[src/rtl/io_uart_pkg.sv]
`default_nettype none
// ============================================================================
// Package     : io_uart_pkg
// Description : Shared types and register map for the io-bus UART transmitter.
// Revision    : 1.0 - initial release
// ============================================================================
package io_uart_pkg;

    typedef enum logic [2:0] {
        IDLE   = 3'd0,
        START  = 3'd1,
        DATA   = 3'd2,
        PARITY = 3'd3,
        STOP   = 3'd4
    } tx_state_t;

    // Register offsets relative to BASE_ADDR
    localparam logic [15:0] OFS_TX_DATA = 16'd0;
    localparam logic [15:0] OFS_STATUS  = 16'd1;

    // STATUS bit positions; count occupies [15:8]
    localparam int ST_FULL  = 0;
    localparam int ST_EMPTY = 1;
    localparam int ST_BUSY  = 2;
    localparam int ST_OVF   = 3;

    // Writing a 1 here in a STATUS store clears the overflow flag
    localparam int CLR_OVF_BIT = 3;

endpackage
`default_nettype wire

[src/rtl/sync_fifo.sv]
`default_nettype none
// ============================================================================
// Module      : sync_fifo
// Description : Single-clock FIFO with show-ahead head and occupancy count.
// Revision    : 1.0 - initial release
// ============================================================================
module sync_fifo #(
    parameter int WIDTH = 8,
    parameter int DEPTH = 16
) (
    input  logic                   clock,
    input  logic                   reset,
    input  logic                   push,
    input  logic [WIDTH-1:0]       push_data,
    input  logic                   pop,
    output logic [WIDTH-1:0]       head,
    output logic                   full,
    output logic                   empty,
    output logic [$clog2(DEPTH):0] count
);

    localparam int            c_AW     = $clog2(DEPTH);
    localparam logic [c_AW:0] c_FULL   = DEPTH[c_AW:0];
    localparam logic [c_AW:0] c_ONE    = {{c_AW{1'b0}}, 1'b1};
    localparam logic [c_AW-1:0] c_STEP = {{(c_AW-1){1'b0}}, 1'b1};

    logic [WIDTH-1:0] r_mem [DEPTH];
    logic [c_AW-1:0]  r_wr_ptr;
    logic [c_AW-1:0]  r_rd_ptr;
    logic [c_AW:0]    r_count;
    logic             w_do_push;
    logic             w_do_pop;

    assign empty = (r_count == '0);
    assign full  = (r_count == c_FULL);
    assign count = r_count;
    assign head  = r_mem[r_rd_ptr];

    // A pop in the same cycle frees the slot, so a full FIFO still accepts
    assign w_do_pop  = pop & ~empty;
    assign w_do_push = push & (~full | w_do_pop);

    always_ff @(posedge clock) begin
        if (reset) begin
            r_wr_ptr <= '0;
            r_rd_ptr <= '0;
            r_count  <= '0;
        end else begin
            if (w_do_push) begin
                r_wr_ptr <= r_wr_ptr + c_STEP;
            end
            if (w_do_pop) begin
                r_rd_ptr <= r_rd_ptr + c_STEP;
            end
            if (w_do_push && !w_do_pop) begin
                r_count <= r_count + c_ONE;
            end else if (w_do_pop && !w_do_push) begin
                r_count <= r_count - c_ONE;
            end
        end
    end

    always_ff @(posedge clock) begin
        if (w_do_push) begin
            r_mem[r_wr_ptr] <= push_data;
        end
    end

endmodule
`default_nettype wire

[src/rtl/io_uart_tx.sv]
`default_nettype none
// ============================================================================
// Module      : io_uart_tx
// Description : Memory-mapped UART transmitter: TX_DATA push, STATUS poll,
//               FIFO-fed 8N1 serialiser. Define IO_UART_TX_PARITY_EN to
//               insert an even parity bit (11 bit-time frames).
// Revision    : 1.0 - initial release
// ============================================================================
module io_uart_tx
    import io_uart_pkg::*;
#(
    parameter int          CLK_HZ     = 50_000_000,
    parameter int          BAUD       = 115200,
    parameter int          FIFO_DEPTH = 16,
    parameter logic [15:0] BASE_ADDR  = 16'hFF10
) (
    input  logic        clock,
    input  logic        reset,
    input  logic [15:0] waddr,
    input  logic [15:0] wdata,
    input  logic        wenable,
    input  logic [15:0] raddr,
    output logic [15:0] rdata,
    output logic        uart_txd,
    output logic        tx_irq
);

    localparam int                  c_BIT_TICKS   = CLK_HZ / BAUD;
    localparam int                  c_TICK_W      = $clog2(c_BIT_TICKS);
    localparam int                  c_CNT_W       = $clog2(FIFO_DEPTH) + 1;
    localparam logic [c_TICK_W-1:0] c_TICK_LAST   = c_TICK_W'(c_BIT_TICKS - 1);
    localparam logic [c_TICK_W-1:0] c_TICK_ONE    = c_TICK_W'(1);
    localparam logic [15:0]         c_ADDR_DATA   = BASE_ADDR + OFS_TX_DATA;
    localparam logic [15:0]         c_ADDR_STATUS = BASE_ADDR + OFS_STATUS;

    tx_state_t           r_state;
    tx_state_t           w_state_next;
    logic [c_TICK_W-1:0] r_baud_cnt;
    logic [c_TICK_W-1:0] w_baud_next;
    logic [2:0]          r_bit_cnt;
    logic [2:0]          w_bit_next;
    logic [7:0]          r_shift;
    logic [7:0]          w_shift_next;
    logic                r_txd;
    logic                w_txd_next;
    logic                r_ovf;
    logic                r_irq;
    logic [15:0]         r_rdata;
    logic [15:0]         w_status;
    logic                w_push_req;
    logic                w_clr_ovf;
    logic                w_pop;
    logic                w_load;
    logic                w_busy;
    logic                w_bit_done;
    logic [7:0]          w_head;
    logic                w_full;
    logic                w_empty;
    logic [c_CNT_W-1:0]  w_count;
    logic [7:0]          w_unused_wdata;
`ifdef IO_UART_TX_PARITY_EN
    logic                r_parity;
    logic                w_parity_next;
`endif

    assign w_push_req     = wenable & (waddr == c_ADDR_DATA);
    assign w_clr_ovf      = wenable & (waddr == c_ADDR_STATUS) & wdata[CLR_OVF_BIT];
    assign w_busy         = (r_state != IDLE);
    assign w_bit_done     = (r_baud_cnt == '0);
    assign w_unused_wdata = wdata[15:8];

    // Next byte is taken from IDLE, or straight out of STOP so frames abut
    assign w_load = ~w_empty & ((r_state == IDLE) | ((r_state == STOP) & w_bit_done));

    sync_fifo #(
        .WIDTH (8),
        .DEPTH (FIFO_DEPTH)
    ) u_fifo (
        .clock     (clock),
        .reset     (reset),
        .push      (w_push_req),
        .push_data (wdata[7:0]),
        .pop       (w_pop),
        .head      (w_head),
        .full      (w_full),
        .empty     (w_empty),
        .count     (w_count)
    );

    always_comb begin
        w_state_next = r_state;
        w_bit_next   = r_bit_cnt;
        w_shift_next = r_shift;
        w_baud_next  = r_baud_cnt;
        w_pop        = 1'b0;
`ifdef IO_UART_TX_PARITY_EN
        w_parity_next = r_parity;
`endif
        if (r_state != IDLE) begin
            w_baud_next = w_bit_done ? c_TICK_LAST : (r_baud_cnt - c_TICK_ONE);
        end

        case (r_state)
            IDLE: begin
                w_state_next = IDLE;
            end
            START: begin
                if (w_bit_done) begin
                    w_state_next = DATA;
                    w_bit_next   = 3'd0;
                end
            end
            DATA: begin
                if (w_bit_done) begin
                    w_shift_next = {1'b0, r_shift[7:1]};
                    w_bit_next   = r_bit_cnt + 3'd1;
                    if (r_bit_cnt == 3'd7) begin
`ifdef IO_UART_TX_PARITY_EN
                        w_state_next = PARITY;
`else
                        w_state_next = STOP;
`endif
                    end
                end
            end
`ifdef IO_UART_TX_PARITY_EN
            PARITY: begin
                if (w_bit_done) begin
                    w_state_next = STOP;
                end
            end
`endif
            STOP: begin
                if (w_bit_done) begin
                    w_state_next = IDLE;
                end
            end
            default: begin
                w_state_next = IDLE;
            end
        endcase

        if (w_load) begin
            w_pop        = 1'b1;
            w_state_next = START;
            w_shift_next = w_head;
            w_baud_next  = c_TICK_LAST;
`ifdef IO_UART_TX_PARITY_EN
            w_parity_next = ^w_head;
`endif
        end
    end

    // Line level is registered from the next state so uart_txd is glitch-free
    always_comb begin
        w_txd_next = 1'b1;
        case (w_state_next)
            START:   w_txd_next = 1'b0;
            DATA:    w_txd_next = w_shift_next[0];
`ifdef IO_UART_TX_PARITY_EN
            PARITY:  w_txd_next = w_parity_next;
`endif
            default: w_txd_next = 1'b1;
        endcase
    end

    always_comb begin
        w_status           = 16'h0000;
        w_status[15:8]     = 8'(w_count);
        w_status[ST_FULL]  = w_full;
        w_status[ST_EMPTY] = w_empty;
        w_status[ST_BUSY]  = w_busy;
        w_status[ST_OVF]   = r_ovf;
    end

    always_ff @(posedge clock) begin
        if (reset) begin
            r_state    <= IDLE;
            r_baud_cnt <= '0;
            r_bit_cnt  <= '0;
            r_shift    <= '0;
            r_txd      <= 1'b1;
            r_ovf      <= 1'b0;
            r_irq      <= 1'b1;
            r_rdata    <= 16'h0000;
`ifdef IO_UART_TX_PARITY_EN
            r_parity   <= 1'b0;
`endif
        end else begin
            r_state    <= w_state_next;
            r_baud_cnt <= w_baud_next;
            r_bit_cnt  <= w_bit_next;
            r_shift    <= w_shift_next;
            r_txd      <= w_txd_next;
            r_irq      <= w_empty & ~w_busy;
`ifdef IO_UART_TX_PARITY_EN
            r_parity   <= w_parity_next;
`endif
            if (w_push_req && w_full && !w_pop) begin
                r_ovf <= 1'b1;
            end else if (w_clr_ovf) begin
                r_ovf <= 1'b0;
            end
            // TX_DATA and unmapped addresses read as zero for the OR-combined bus
            r_rdata <= (raddr == c_ADDR_STATUS) ? w_status : 16'h0000;
        end
    end

    assign uart_txd = r_txd;
    assign tx_irq   = r_irq;
    assign rdata    = r_rdata;

endmodule
`default_nettype wire

[config.mk]
export PLATFORM = ihp-sg13g2
export DESIGN_NAME = io_uart_tx
export DESIGN_NICKNAME = d
export VERILOG_FILES = /design/src/rtl/io_uart_pkg.sv /design/src/rtl/sync_fifo.sv /design/src/rtl/io_uart_tx.sv
export SDC_FILE = /design/constraint.sdc
export NUM_CORES = 1
export LEC_CHECK = 0
export BUFFER_PORTS_ARGS = -buffer_cell sg13g2_buf_2
export CAP_MARGIN = 20
export CORE_MARGIN = 18
export CORE_UTILIZATION = 55
export DETAILED_ROUTE_END_ITERATION = 10
export PLACE_DENSITY = 0.82
export SYNTH_ARGS = -nofsm -noshare
export SYNTH_HDL_FRONTEND = slang
export SYNTH_SLANG_ARGS = --single-unit
export TNS_END_PERCENT = 5
[constraint.sdc]
create_clock -name clock -period 1.8 [get_ports clock]
set_input_delay 0.27 -clock clock [delete_from_list [all_inputs] [get_ports clock]]
set_output_delay 0.27 -clock clock [all_outputs]
set_load 0.02 [all_outputs]
[ihp-sg13g2_excerpts/config.mk]
# From ihp-sg13g2/config.mk (excerpt)
# A value set with ?= is a default, which the design's own settings replace.
export DONT_USE_CELLS += \
sg13g2_lgcp_1 \
sg13g2_sighold \
sg13g2_slgcp_1 \
sg13g2_dfrbp_2
export IO_PLACER_V ?= Metal2
export IO_PLACER_H ?= Metal3
export MIN_ROUTING_LAYER    ?= Metal2
export MAX_ROUTING_LAYER    ?= Metal5
[ihp-sg13g2_excerpts/tech.lef]
# From ihp-sg13g2/lef/sg13g2_tech.lef (excerpt)
LAYER Metal2
  TYPE ROUTING ;
  DIRECTION VERTICAL ;
  PITCH 0.48 ;
  WIDTH 0.20 ;
END Metal2
LAYER Metal3
  TYPE ROUTING ;
  DIRECTION HORIZONTAL ;
  PITCH 0.42 ;
  WIDTH 0.20 ;
END Metal3
LAYER Metal4
  TYPE ROUTING ;
  DIRECTION VERTICAL ;
  PITCH 0.48 ;
  WIDTH 0.20 ;
END Metal4
LAYER Metal5
  TYPE ROUTING ;
  DIRECTION HORIZONTAL ;
  PITCH 0.42 ;
  WIDTH 0.20 ;
END Metal5
# From ihp-sg13g2/lef/sg13g2_stdcell.lef (excerpt)
SITE CoreSite
  CLASS CORE ;
  SIZE 0.48 BY 3.78 ;
END CoreSite
[ihp-sg13g2_excerpts/setRC.tcl]
# From ihp-sg13g2/setRC.tcl (excerpt)
# kohm/um and pF/um, for estimates until the routed wires are extracted.
set_layer_rc -layer Metal2 -resistance 2.53519E-03 -capacitance 1.69121E-04
set_layer_rc -layer Metal3 -resistance 1.54329E-03 -capacitance 1.82832E-04
set_layer_rc -layer Metal4 -resistance 6.31424E-04 -capacitance 1.66454E-04
set_layer_rc -layer Metal5 -resistance 6.84051E-04 -capacitance 8.57431E-05
set_wire_rc -signal -resistance 2.07259E-03 -capacitance 1.73072E-04
set_wire_rc -clock -resistance 2.48603E-03 -capacitance 1.44812E-04
[ihp-sg13g2_excerpts/cells.lib]
/* Excerpt of the cell library that the flow read, with its values unchanged. It holds, for a
   selection of cell families, the type with the most instances after synthesis (run 1). It also
   covers part of the worst setup path after layout (run 1). Delay tables are given for some arcs of
   that path, cut to the rows and columns near its slews and loads. Further tables are examples,
   with their first few index points only. Everything else is left out. */
/* ihp-sg13g2/lib/sg13g2_stdcell_typ_1p20V_25C.lib */
library (sg13g2_stdcell_typ_1p20V_25C) {
  delay_model : table_lookup;
  capacitive_load_unit (1,pf);
  leakage_power_unit : "1pW";
  time_unit : "1ns";
  voltage_unit : "1V";
  nom_temperature : 25;
  nom_voltage : 1.2;
  operating_conditions (sg13g2_stdcell_typ_1p20V_25C) {
    process : 1;
    temperature : 25;
    voltage : 1.2;
  }
  power_lut_template (POWER_7x7ds1) {
    variable_1 : input_transition_time;
    variable_2 : total_output_net_capacitance;
  }
  lu_table_template (TIMING_DELAY_7x7ds1) {
    variable_1 : input_net_transition;
    variable_2 : total_output_net_capacitance;
  }
  power_lut_template (passive_POWER_7x1ds1) {
    variable_1 : input_transition_time;
  }
  cell (sg13g2_and3_1) {
    area : 12.7008;
    pin (X) {
      direction : "output";
      function : "(A*B*C)";
      timing () {
        related_pin : "C";
        timing_sense : positive_unate;
        timing_type : combinational;
        cell_rise (TIMING_DELAY_7x7ds1) {
          index_1 ("0.0186, 0.0966, 0.174");
          index_2 ("0.001, 0.0234, 0.039");
          values ( \
            "0.102966, 0.178324, 0.22243", \
            "0.132, 0.208011, 0.252019", \
            "0.152779, 0.230248, 0.274508" \
          );
        }
      }
    }
    pin (A) {
      direction : "input";
      capacitance : 0.00253572;
      rise_capacitance : 0.0025286;
      fall_capacitance : 0.00254283;
    }
    pin (B) {
      direction : "input";
      capacitance : 0.00251441;
      rise_capacitance : 0.00255653;
      fall_capacitance : 0.00247229;
    }
    pin (C) {
      direction : "input";
      capacitance : 0.00252248;
      rise_capacitance : 0.00257661;
      fall_capacitance : 0.00246835;
    }
  }
  cell (sg13g2_buf_1) {
    area : 7.2576;
    cell_leakage_power : 110.317;
    pin (X) {
      direction : "output";
      function : "A";
    }
    pin (A) {
      direction : "input";
      capacitance : 0.00226339;
      rise_capacitance : 0.00229273;
      fall_capacitance : 0.00223405;
    }
  }
  cell (sg13g2_buf_2) {
    area : 9.072;
    pin (X) {
      direction : "output";
      function : "A";
      timing () {
        related_pin : "A";
        timing_sense : positive_unate;
        timing_type : combinational;
        cell_rise (TIMING_DELAY_7x7ds1) {
          index_1 ("0.0186, 0.0966, 0.174, 0.3294");
          index_2 ("0.001, 0.0468, 0.078");
          values ( \
            "0.0560683, 0.126202, 0.169967", \
            "0.0935084, 0.164723, 0.20844", \
            "0.117733, 0.190429, 0.234213", \
            "0.152792, 0.229717, 0.272788" \
          );
        }
      }
    }
    pin (A) {
      direction : "input";
      capacitance : 0.00261926;
      rise_capacitance : 0.002663;
      fall_capacitance : 0.00257552;
    }
  }
  cell (sg13g2_dfrbpq_1) {
    area : 48.9888;
    cell_leakage_power : 510.516;
    pin (Q) {
      direction : "output";
      function : "IQ";
      timing () {
        related_pin : "CLK";
        timing_sense : non_unate;
        timing_type : rising_edge;
        cell_fall (TIMING_DELAY_7x7ds1) {
          index_1 ("0.0186, 0.0966");
          index_2 ("0.001, 0.0234");
          values ( \
            "0.154285, 0.209118", \
            "0.191894, 0.246853" \
          );
        }
      }
    }
    pin (CLK) {
      direction : "input";
      capacitance : 0.00276968;
      rise_capacitance : 0.00296935;
      fall_capacitance : 0.00253673;
      internal_power () {
        rise_power (passive_POWER_7x1ds1) {
          index_1 ("0.0186, 0.0966");
          values ( \
            "0.0110468, 0.0106605" \
          );
        }
      }
    }
    pin (D) {
      direction : "input";
      capacitance : 0.00141962;
      rise_capacitance : 0.00140953;
      fall_capacitance : 0.00142972;
    }
    pin (RESET_B) {
      direction : "input";
      capacitance : 0.00508666;
      rise_capacitance : 0.00509659;
      fall_capacitance : 0.00507838;
    }
    ff (IQ,IQN) {
      clear : "RESET_B'";
      clocked_on : "CLK";
      next_state : "D";
    }
  }
  cell (sg13g2_mux2_1) {
    area : 18.144;
    cell_leakage_power : 246.339;
    pin (X) {
      direction : "output";
      function : "(!S*A0)+(S*A1)";
      internal_power () {
        related_pin : "S";
        rise_power (POWER_7x7ds1) {
          index_1 ("0.0186, 0.0966, 0.174");
          index_2 ("0.001, 0.0234");
          values ( \
            "0.00907677, 0.00945737", \
            "0.00898543, 0.00934673", \
            "0.00895423, 0.00924473" \
          );
        }
      }
    }
    pin (A0) {
      direction : "input";
      capacitance : 0.00278055;
      rise_capacitance : 0.00282301;
      fall_capacitance : 0.00273808;
    }
    pin (A1) {
      direction : "input";
      capacitance : 0.00288461;
      rise_capacitance : 0.0029269;
      fall_capacitance : 0.00284232;
    }
    pin (S) {
      direction : "input";
      capacitance : 0.00505031;
      rise_capacitance : 0.00509659;
      fall_capacitance : 0.00500403;
    }
  }
  cell (sg13g2_nor2_1) {
    area : 7.2576;
    cell_leakage_power : 82.9235;
    pin (Y) {
      direction : "output";
      function : "!(A+B)";
      timing () {
        related_pin : "A";
        timing_sense : negative_unate;
        timing_type : combinational;
        cell_rise (TIMING_DELAY_7x7ds1) {
          index_1 ("0.0186, 0.0966");
          index_2 ("0.001, 0.0234");
          values ( \
            "0.0419479, 0.172917", \
            "0.0656106, 0.20404" \
          );
        }
      }
    }
    pin (A) {
      direction : "input";
      capacitance : 0.00304068;
      rise_capacitance : 0.00301218;
      fall_capacitance : 0.00306918;
    }
    pin (B) {
      direction : "input";
      capacitance : 0.00291906;
      rise_capacitance : 0.00299277;
      fall_capacitance : 0.00284534;
    }
  }
}
Cells and area after synthesis (run 1), for the excerpt's cell types --
Cells by type:
- dfrbpq_1 | number 180, total area 8818.0 sq um
- mux2_1 | number 134, total area 2431.3 sq um
- buf_1 | number 49, total area 355.6 sq um
- nor2_1 | number 38, total area 275.8 sq um
- buf_2 | number 17, total area 154.2 sq um
- and3_1 | number 2, total area 25.4 sq um
- other types (27) | number 222, total area 3339.8 sq um
- all cells | number 642, total area 15400.1 sq um

Cell delays on the worst setup path of the routed design (run 1) --
Loads are pin plus wire capacitance. Wire resistance can move a delay away from a plain table lookup.
Launch: kind flip-flop to flip-flop, launch clock arrival 0.3708 ns
Arc by arc:
- dfrbpq_1 | arc CLK -> Q, edges rise -> fall, input wire delay 0.0000 ns, input slew 0.0265 ns, fanout 4, load capacitance 0.0177 pF, cell delay 0.1988 ns, arrival at the output 0.5696 ns
- nor2_1 | arc A -> Y, edges fall -> rise, input wire delay 0.0003 ns, input slew 0.0622 ns, fanout 4, load capacitance 0.0198 pF, cell delay 0.1682 ns, arrival at the output 0.7381 ns
- nand4_1 | arc C -> Y, edges rise -> fall, input wire delay 0.0002 ns, input slew 0.1771 ns, fanout 2, load capacitance 0.0100 pF, cell delay 0.2003 ns, arrival at the output 0.9386 ns
- and4_2 | arc D -> X, edges fall -> fall, input wire delay 0.0001 ns, input slew 0.1527 ns, fanout 6, load capacitance 0.0394 pF, cell delay 0.2109 ns, arrival at the output 1.1496 ns
- nor4_2 | arc A -> Y, edges fall -> rise, input wire delay 0.0009 ns, input slew 0.0801 ns, fanout 1, load capacitance 0.0055 pF, cell delay 0.1581 ns, arrival at the output 1.3087 ns
- buf_2 | arc A -> X, edges rise -> rise, input wire delay 0.0000 ns, input slew 0.1170 ns, fanout 5, load capacitance 0.0272 pF, cell delay 0.1406 ns, arrival at the output 1.4492 ns
- and3_1 | arc C -> X, edges rise -> rise, input wire delay 0.0004 ns, input slew 0.0670 ns, fanout 2, load capacitance 0.0088 pF, cell delay 0.1472 ns, arrival at the output 1.5968 ns
- buf_1 | arc A -> X, edges rise -> rise, input wire delay 0.0000 ns, input slew 0.0538 ns, fanout 4, load capacitance 0.0333 pF, cell delay 0.1580 ns, arrival at the output 1.7549 ns
- mux2_1 | arc S -> X, edges rise -> fall, input wire delay 0.0004 ns, input slew 0.1412 ns, fanout 1, load capacitance 0.0029 pF, cell delay 0.1898 ns, arrival at the output 1.9451 ns
At the end point: data arrival time 1.9451 ns, required time 2.0545 ns, path slack 0.1094 ns

==> qor.csv, run 1 <==
metric,value,unit
drt total wl,24900,um
Die Footprint,0.0413,mm2
CTS Buf Count,49,
initial antenna violation count,0,
Clock transition at path regs,0.03,ns
via count,5351,
fraction of layout instances using a drive strength above 1,13.3,%
Setup crit start kind,register,
Relative slew margins,82.2,%
crit path capture type,register,
filler cell count,1211,
critical path arrival,1.95,ns
remaining routing DRC violations,0,
Root Buffer,buf_8,
Avg Vias per Cell,5.60,
ys flop type,dfrbpq_1,
antenna fix cells,0,
Slew @ Worst Pin,0.445,ns
vias in the first global route,5940,
Worst Path Required,2.05,ns
post-route minimum period,1.69,ns
Max-Cap Viols,0,
FF+latch area,0.00882,mm2
tapcell count,0,
YS warnings,1,
deepest clock path buffer count,3,
Ports,69,
failing checks,fanout limit,
Fin Clk Skew,0.00393,ns
CTS tree,built,
crit path kind,reg2reg,
Power per Cell Area,585,mW/mm2
DR pass1 iterations,4,
most frequent cells in the layout,"dfrbpq_1, tiehi, mux2_1, buf_2, buf_1",
RSZ-0062 raised after global routing,false,
sequential fraction of the synthesis area,57.3,%
largest net degree at the start of global routing,17,
status,"complete, but fails checks",
Fmax,592,MHz
wire length on Metal2,14600,um
Initial Utilization,55.4,%
RePlAce Congestion,0.473,
Worst-Skew Late Latency,0.37,ns
area of the multi-input gates,0.00598,mm2
first-pass GRT wire length,39800,um
htree depth,5,
CORE AREA,0.0278,mm2
horizontal die dimension,203,um
Seq cells post-synth,180,
final setup violating endpoints,0,
Routed wire per std cell,26.1,um
highest metal used,Metal4,
synthesized area,0.0154,mm2
Place WS,0.00249,ns
Avg Inst Size Synth,24.0,um2
Tcrit/Tclk final,93.9,%
DRT antenna net count,0,
Max VDD drop,8470,uV
post-synthesis cell type count,33,
PortBufs,53,
post-route setup TNS,0,ns
max-fanout violation count,1,
placement row count,44,
drt initial violations,201,
final setup margin,0.109,ns
Final Hold Viols,0,
dpl hpwl,18500,um
nets,997,
Clock Sinks,180,
die height,203,um
Total GRT Usage,8.37,%
Post-Syn Instances,642,
LEAKAGE,682,nW
GRT overflow,0,
max-slew violation count,0,
worst-path fanout max,6,
Metal3 wire length,10100,um
Hold Crit Class,in2reg,
Metal4 wire len,251,um
area growth from synthesis to layout,22.7,%
## per-stage QoR
stage	instances	utilization, %	cell area, um2	total power [mW]	hold slack (ns)
3_3_place_gp	886	62.1	17300	7.09	0.284
5_1_grt	956	68.0	18900	11.4	0.0692
6_report	956	68.0	18900	11.1	0.0881
2_1_floorplan	827	-	16700	6.82	0.267
4_1_cts	948	67.8	18800	11.1	0.0666
3_5_place_dp	886	62.1	17300	7.11	0.291
## cell families (layout without fill, tap and decap cells)
family	count (synthesis)	count (layout)	share of synthesized area [%]
xor gates and xnor gates	10	10	0.943
DFF	180	180	57.3
AOI/OAI and AO/OA	48	48	3.11
other	2	187	0.0943
buffers and inverters	78	207	3.85
and+or+nand+nor	150	150	9.06
muxes	174	174	25.7
## layer usage
| metal | global-route usage [%] | up-vias |
|---|---|---|
| Metal1 | - | 2925 |
| Metal2 | 22.2 | 2383 |
| Metal3 | 12.4 | 43 |
| Metal4 | 0 | 0 |
| Metal5 | 0 | - |
## sequential cells by signal (all words and copies together) (netlist names), named ones only
name and count:
r_baud_cnt 9, r_bit_cnt 3, r_ovf 1, r_shift 8
r_state 3, rdata 9, tx_irq 1, u_fifo.count 5
u_fifo.r_mem 128, u_fifo.r_rd_ptr 4, u_fifo.r_wr_ptr 4, uart_txd 1
## Yosys cell counts, types with 11 or more instances
master	n	area [um2]
nand2_1	28	203
nor2b_1	13	118
a22oi_1	13	141
buf_1	49	356
mux2_1	134	2430
nand3_1	12	109
a21oi_1	22	200
buf_2	17	154
and2_1	11	99.8
nor2_1	38	276
mux4_1	40	1520
nor3_1	11	99.8
dfrbpq_1	180	8820
## timing repair
action / 4_1_cts / 5_1_grt
hold buffers: 0 / 0
endpoints found under the setup margin: 6 / 106
pin swaps: 1 / 6
setup buffers: 1 / 8
gates resized for setup: 1 / 0
## power by group
| group | total (mW) | switching [mW] | internal [mW] |
|---|---|---|---|
| clock network | 3.93 | 1.28 | 2.66 |
| logic | 1.31 | 0.676 | 0.634 |
| registers | 5.82 | 0.134 | 5.68 |
| total | 11.1 | 2.09 | 8.97 |
## area by class of cell
type	instances	share of cell area [%]
clock buffer	49	7.96
tie	187	7.18
inverter	10	0.288
timing repair buffer	136	5.92
clock inverter	12	0.346
multi-input combinational	382	31.6
sequential	180	46.7
## final timing paths
check / start / to / slack (ns) / cells past startpoint
worst max register to register: r_baud_cnt[0]$_SDFFE_PP0P_ / u_fifo.r_mem[15][7]$_DFFE_PP_ / 0.11 / 8
worst max-delay path: r_baud_cnt[0]$_SDFFE_PP0P_ / u_fifo.r_mem[15][7]$_DFFE_PP_ / 0.11 / 8
worst min register to register: r_ovf$_SDFFE_PP0P_ / rdata[3]$_SDFF_PP0_ / 0.30 / 1
worst min-delay path: reset / r_ovf$_SDFFE_PP0P_ / 0.09 / 2
## worst max-delay path: stages (launching register included)
cell and delay [ns]:
dfrbpq_1 0.20, nor2_1 0.17, nand4_1 0.20, and4_2 0.21, nor4_2 0.16, buf_2 0.14, and3_1 0.15, buf_1 0.16
mux2_1 0.19
No activity file was read; power rests on OpenSTA's default activity.
==> inputs of run 2 (changes only) <==
--- a/config.mk
+++ b/config.mk
@@ -13,5 +13,6 @@
 export PLACE_DENSITY = 0.82
 export SYNTH_ARGS = -nofsm -noshare
 export SYNTH_HDL_FRONTEND = slang
+export SYNTH_HIERARCHICAL = 1
 export SYNTH_SLANG_ARGS = --single-unit
 export TNS_END_PERCENT = 5
==> run 2 against run 1 <==
  * Worst hold slack worse by 0.0066 ns
  * Largest power group unchanged
  * Register-to-register slack worse by 0.05 ns
  * First-iteration DRC count up 31%
  * The flow still finishes with violations (fanout limit)
  * Critical endpoint is now u_fifo/r_mem[0][0]$_DFFE_PP_
  * Non-clock buffer count down 11
  * Clock skew up 0.0046 ns
  * Setup slack worse by 0.051 ns
==> qor.csv, run 2 <==
metric,value,unit,change
Fin Clk Skew,0.00854,ns,+0.00460 ns
Avg Inst Size Synth,23.5,um2,-2.0%
post-route minimum period,1.74,ns,+0.0514 ns
Post-DP Area,0.0174,mm2,+0.85%
drt initial violations,264,,+31%
design area,0.0190,mm2,+0.64%
Clock Sinks,180,,unchanged
Slew @ Worst Pin,0.470,ns,+0.0249 ns
Setup crit start kind,register,,
ys flop type,dfrbpq_1,,
Worst Path Required,2.05,ns,about the same
crit path launch,u_fifo/count[3]$_SDFFE_PP0P_,,
deepest clock path buffer count,3,,unchanged
DR pass1 iterations,4,,unchanged
Layout Utilization,68.3,%,+0.24 points
fraction of layout instances using a drive strength above 1,15.2,%,+1.9 points
most frequent cells in the layout,"tiehi, dfrbpq_1, mux2_1, buf_2, buf_1",,
Hold EP,r_state[0]$_SDFF_PP0_,,
Avg Vias per Cell,5.66,,+1.2%
die height,204,um,+0.38%
max-fanout violation count,1,,unchanged
most frequent cell after synthesis,dfrbpq_1,,
Clock transition at path regs,0.03,ns,about the same
Initial Utilization,55.8,%,+0.35 points
PortBufs,53,,unchanged
final hold slack,0.0814,ns,-0.00661 ns
Fmax,574,MHz,-3.0%
Hold Crit Class,in2reg,,
Max-Cap Viols,0,,unchanged
crit path kind,reg2reg,,
Max VDD drop,8070,uV,-4.8%
hold depth,2,,unchanged
synthesized area,0.0155,mm2,+0.92%
hold_sp,reset,,
post-synth top area share,56.7,%,-0.52 points
Worst-Skew Late Latency,0.37,ns,about the same
initial antenna violation count,0,,unchanged
tapcell count,0,,unchanged
first-pass GRT wire length,40100,um,+0.62%
htree depth,5,,unchanged
DRT antenna net count,0,,unchanged
failing checks,fanout limit,,
Final Hold Viols,0,,unchanged
post-layout power,9.47,mW,-14%
Tcrit/Tclk final,96.8,%,+2.9 points
horizontal die dimension,204,um,+0.38%
CTS tree,built,,
R2R depth,12,,+4
largest net degree at the start of global routing,17,,unchanged
most flop-heavy register,u_fifo/r_mem,,
placement row count,44,,unchanged
final setup violating endpoints,0,,unchanged
reg2reg start,u_fifo/count[3]$_SDFFE_PP0P_,,
"Hold-fix buffers, CTS",0,,unchanged
Crit Reg-Reg Endpoint,u_fifo/r_mem[0][0]$_DFFE_PP_,,
CTS Buf Count,49,,unchanged
worst-path fanout max,8,,+2
"commonest non-fill, non-tap cell in the layout",tiehi,,
LEAKAGE,682,nW,about the same
dpl hpwl,18200,um,-1.8%
Power per Cell Area,498,mW/mm2,-15%
post-route setup TNS,0,ns,unchanged
critical path arrival,1.99,ns,+0.04 ns
CORE AREA,0.0279,mm2,+0.29%
"area leader, netlist",dfrbpq_1,,
antenna fix cells,0,,unchanged
via count,5466,,+2.1%
vias in the first global route,5752,,-3.2%
Commonest cells post-synth,"dfrbpq_1, mux2_1, buf_1, mux4_1, nor2_1",,
max reg flops,128,,unchanged
YS warnings,4,,+3
Synth area leaders,"dfrbpq_1, mux2_1, mux4_1",,
sequential fraction of the synthesis area,56.7,%,-0.52 points
nets,1006,,+0.90%
remaining routing DRC violations,0,,unchanged
Die Footprint,0.0417,mm2,+0.75%
Relative slew margins,81.2,%,-0.99 points
Total GRT Usage,8.40,%,+0.025 points
max-slew violation count,0,,unchanged
GRT overflow,0,,unchanged
post-synthesis cell type count,37,,+12%
RePlAce Congestion,0.539,,+14%
status,"complete, but fails checks",,
drt total wl,25800,um,+3.4%
area growth from synthesis to layout,22.4,%,
RSZ-0062 raised after global routing,true,,
Post-Syn Instances,661,,+3.0%
Routed wire per std cell,26.7,um,+2.5%
Ports,69,,unchanged
R2R Setup Slk,0.06,ns,-0.05 ns
Seq cells post-synth,180,,unchanged
Root Buffer,buf_8,,
crit path capture type,register,,
[run 2: cell types whose count changed in the layout (fill, tap and decap cells not counted), moves of 4 or more]
cell / delta
nor2_1: -9
mux4_1: -8
nand2b_1: +6
and2_1: +4
buf_1: -19
inv_1: -4
buf_2: -10
a22oi_1: +13
nand3_1: +4
buf_4: +12
xor2_1: +7
buf_8: +6
[run 2: worst max path at each step]
stage / endpoint / slack, ns / cells after the start
final: u_fifo/r_mem[0][0]$_DFFE_PP_ / 0.06 / 12
after global routing: u_fifo/r_mem[0][1]$_DFFE_PP_ / -0.05 / 12
after CTS: u_fifo/r_mem[0][0]$_DFFE_PP_ / 0.02 / 12
after detailed placement: u_fifo/r_mem[5][4]$_DFFE_PP_ / -0.04 / 11
after global placement: u_fifo/r_mem[1][2]$_DFFE_PP_ / 0.02 / 11
after floorplan: u_fifo/r_mem[0][0]$_DFFE_PP_ / 0.0009 / 16
[run 2: per-layer routing]
metal   routed length [um]  GRT usage, %  up-vias
Metal5                  26             0        -
Metal2               14200          21.3     2435
Metal4                 542        0.0642        2
Metal1                   -             -     2943
Metal3               11000          13.2       86
[run 2: through the flow]
stage | cells | setup WS, ns
after floorplan | 845 | 0.000919
final | 965 | 0.0580
after global placement | 902 | 0.0179
after CTS | 963 | 0.0218
after detailed placement | 902 | -0.0373
after global routing | 965 | -0.0492
[run 2: kinds of logic (layout without fill, tap and decap cells)]
family	Yosys count	in the layout	synth area share, %
flip-flops	180	180	56.7
AO/OA/AOI/OAI	59	59	3.83
AND/OR/NAND/NOR	164	164	9.87
XOR/XNOR	17	17	1.59
multiplexers	164	164	23.3
other	3	187	0.140
buffers and inverters	74	194	4.58
[run 2: critical path, cell delays in order (launching register included)]
cell      delay [ns]
dfrbpq_2        0.19
nor4_2          0.20
nand2b_1        0.12
inv_2           0.08
nand2b_1        0.10
and2_2          0.15
inv_8           0.04
nand2b_1        0.10
o21ai_1         0.13
or3_2           0.15
nand2b_2        0.10
buf_8           0.09
mux2_1          0.16
[run 2: report_power, final]
group	internal, mW	switching, mW
sequential	5.41	0.0000220
clock	2.65	1.27
combinational	0.0349	0.0971
[run 2: area by class of cell]
class / count / area (um2)
Inverter: 8 / 58.1
Sequential cell: 180 / 8820
Clock inverter: 12 / 65.3
Tie cell: 187 / 1360
Timing Repair Buffer: 125 / 1210
Clock buffer: 49 / 1500
Fill cell: 1222 / 8850
Multi-Input combinational cell: 404 / 6010
[run 2: repair_timing]
item	in CTS	in global routing
resized for setup	3	5
setup buffers	0	2
pin swaps	0	4
endpoints found under the setup margin	21	85
cloned	0	0
==> inputs of run 3 (changes only) <==
--- a/config.mk
+++ b/config.mk
@@ -7,6 +7,7 @@
 export LEC_CHECK = 0
 export BUFFER_PORTS_ARGS = -buffer_cell sg13g2_buf_2
 export CAP_MARGIN = 20
+export CORE_ASPECT_RATIO = 0.6
 export CORE_MARGIN = 18
 export CORE_UTILIZATION = 55
 export DETAILED_ROUTE_END_ITERATION = 10
==> run 3 against run 2 <==
  * Critical path type unchanged
  * Largest power group unchanged
  * Critical path depth fell by 1
  * Cell count is the same
  * The flow still finishes with violations (fanout limit)
  * Combinational power is 3% higher
  * Register-to-register slack better by 0.03 ns
  * Clock-buffer cell count unchanged
  * Sequential share of layout area about the same
  * Via count is essentially flat
  * Non-clock buffer count stayed put
  * Sequential cell count did not move
  * Highest routed layer unchanged
  * Sequential power is essentially flat
  * Fmax rose by 1.7%
  * Die area up 0.95%
==> qor.csv, run 3 (synthesis results as in run 2) <==
metric,value,unit,change
fraction of layout instances using a drive strength above 1,15.1,%,-0.10 points
"Hold-fix buffers, CTS",0,,unchanged
"commonest non-fill, non-tap cell in the layout",tiehi,,
Relative slew margins,83.2,%,+2.0 points
post-route setup TNS,0,ns,unchanged
crit path capture type,register,,
RSZ-0062 raised after global routing,true,,
Routed wire per std cell,27.8,um,+4.1%
Avg Vias per Cell,5.66,,about the same
Metal3 Use GR,14.5,%,+1.4 points
Hold Crit Class,in2reg,,
Slew @ Worst Pin,0.421,ns,-0.0489 ns
Worst-Skew Late Latency,0.37,ns,about the same
hold depth,2,,unchanged
Tcrit/Tclk final,95.1,%,-1.6 points
Power per Cell Area,499,mW/mm2,+0.15%
die height,166,um,-19%
LEAKAGE,685,nW,+0.42%
final setup margin,0.0874,ns,+0.0294 ns
max-fanout violation count,1,,unchanged
Total GRT Usage,8.56,%,+0.16 points
CORE AREA,0.0278,mm2,-0.14%
worst-path fanout max,8,,unchanged
via count,5463,,-0.055%
Initial Utilization,55.9,%,+0.080 points
Ports,69,,unchanged
RePlAce Congestion,0.439,,-19%
post-route insts no fill,965,,unchanged
most frequent cells in the layout,"tiehi, dfrbpq_1, mux2_1, buf_2, buf_1",,
final setup violating endpoints,0,,unchanged
CTS Buf Count,49,,unchanged
filler cell count,1191,,-2.5%
Final Hold Viols,0,,unchanged
GR Util Metal4,0.0931,%,+0.029 points
max reg flops,128,,unchanged
htree depth,5,,unchanged
remaining routing DRC violations,0,,unchanged
drt initial violations,242,,-8.3%
critical path arrival,1.96,ns,-0.03 ns
Fin Clk Skew,0.00510,ns,-0.00343 ns
Root Buffer,buf_8,,
Place WS,-0.000152,ns,+0.0371 ns
Fmax,584,MHz,+1.7%
Worst Path Required,2.04,ns,about the same
nets,1006,,unchanged
Setup crit start kind,register,,
Metal2 Usage GRT,20.2,%,-1.1 points
dpl hpwl,19400,um,+6.5%
first-pass GRT wire length,42200,um,+5.4%
Inst Count DP,900,,-0.22%
drt total wl,26800,um,+4.1%
Clock transition at path regs,0.03,ns,about the same
max-slew violation count,0,,unchanged
most flop-heavy register,u_fifo/r_mem,,
initial antenna violation count,0,,unchanged
crit path kind,reg2reg,,
area growth from synthesis to layout,22.4,%,about the same
GRT overflow,0,,unchanged
antenna fix cells,0,,unchanged
final hold slack,0.128,ns,+0.0468 ns
area of the multi-input gates,0.00600,mm2,about the same
GRT Max-Usage Layer,Metal2,,
PortBufs,53,,unchanged
Die Footprint,0.0421,mm2,+0.95%
CTS tree,built,,
DR pass1 iterations,4,,unchanged
DRT antenna net count,0,,unchanged
Layout Utilization,68.4,%,+0.12 points
deepest clock path buffer count,3,,unchanged
horizontal die dimension,253,um,+24%
placement row count,34,,-23%
Max VDD drop,7160,uV,-11%
Clock Sinks,180,,unchanged
post-route minimum period,1.71,ns,-0.0294 ns
FF+latch area,0.00882,mm2,unchanged
vias in the first global route,6078,,+5.7%
status,"complete, but fails checks",,
tapcell count,0,,unchanged
largest net degree at the start of global routing,17,,unchanged
failing checks,fanout limit,,
R2R depth,11,,-1
Max-Cap Viols,0,,unchanged
-- run 3: cell type report --
class	instances	area share [%]
Sequential cell	180	46.4
Multi-Input combinational cell	404	31.6
Clock buffer	49	7.91
Tie cell	187	7.13
Timing Repair Buffer	125	6.38
Clock inverter	12	0.343
Inverter	8	0.305
-- run 3: where the power goes --
group | switching, mW | internal, mW | total (mW)
sequential | 0.0000192 | 5.41 | 5.41
clock | 1.29 | 2.66 | 3.94
combinational | 0.101 | 0.0353 | 0.136
-- run 3: worst paths after layout --
kind                                start                            end  slack, ns
min reg2reg            r_ovf$_SDFFE_PP0P_            rdata[3]$_SDFF_PP0_       0.28
max          u_fifo/count[0]$_SDFFE_PP0P_   u_fifo/r_mem[0][3]$_DFFE_PP_       0.09
max reg2reg  u_fifo/count[0]$_SDFFE_PP0P_   u_fifo/r_mem[0][3]$_DFFE_PP_       0.09
min                              wdata[3]  u_fifo/r_mem[10][3]$_DFFE_PP_       0.13
-- run 3: worst max-delay path: stages, from the launching register on --
cell      delay [ns]
dfrbpq_2        0.18
nor4_2          0.18
nand2b_1        0.13
inv_2           0.07
nand2b_1        0.10
and2_2          0.15
inv_8           0.04
nand2b_1        0.10
o21ai_1         0.12
or3_2           0.14
nand2b_2        0.18
mux2_1          0.20
-- run 3: per-layer routing --
metal / vias to the layer above / routed length, um
Metal1: 2936 / -
Metal2: 2437 / 14000
Metal3: 88 / 12300
Metal4: 2 / 454
Metal5: - / 7
-- run 3: metrics by stage --
stage | cell area (um2) | power [mW]
2_1_floorplan | 16900 | 5.54
3_3_place_gp | 17400 | 5.58
3_5_place_dp | 17400 | 5.58
4_1_cts | 19000 | 9.51
5_1_grt | 19000 | 9.71
6_report | 19000 | 9.49
-- run 3: what timing repair did --
| action | in CTS | in global routing |
|---|---|---|
| resized for setup | 0 | 9 |
| setup buffers | 0 | 4 |
| setup endpoints to repair | 0 | 114 |
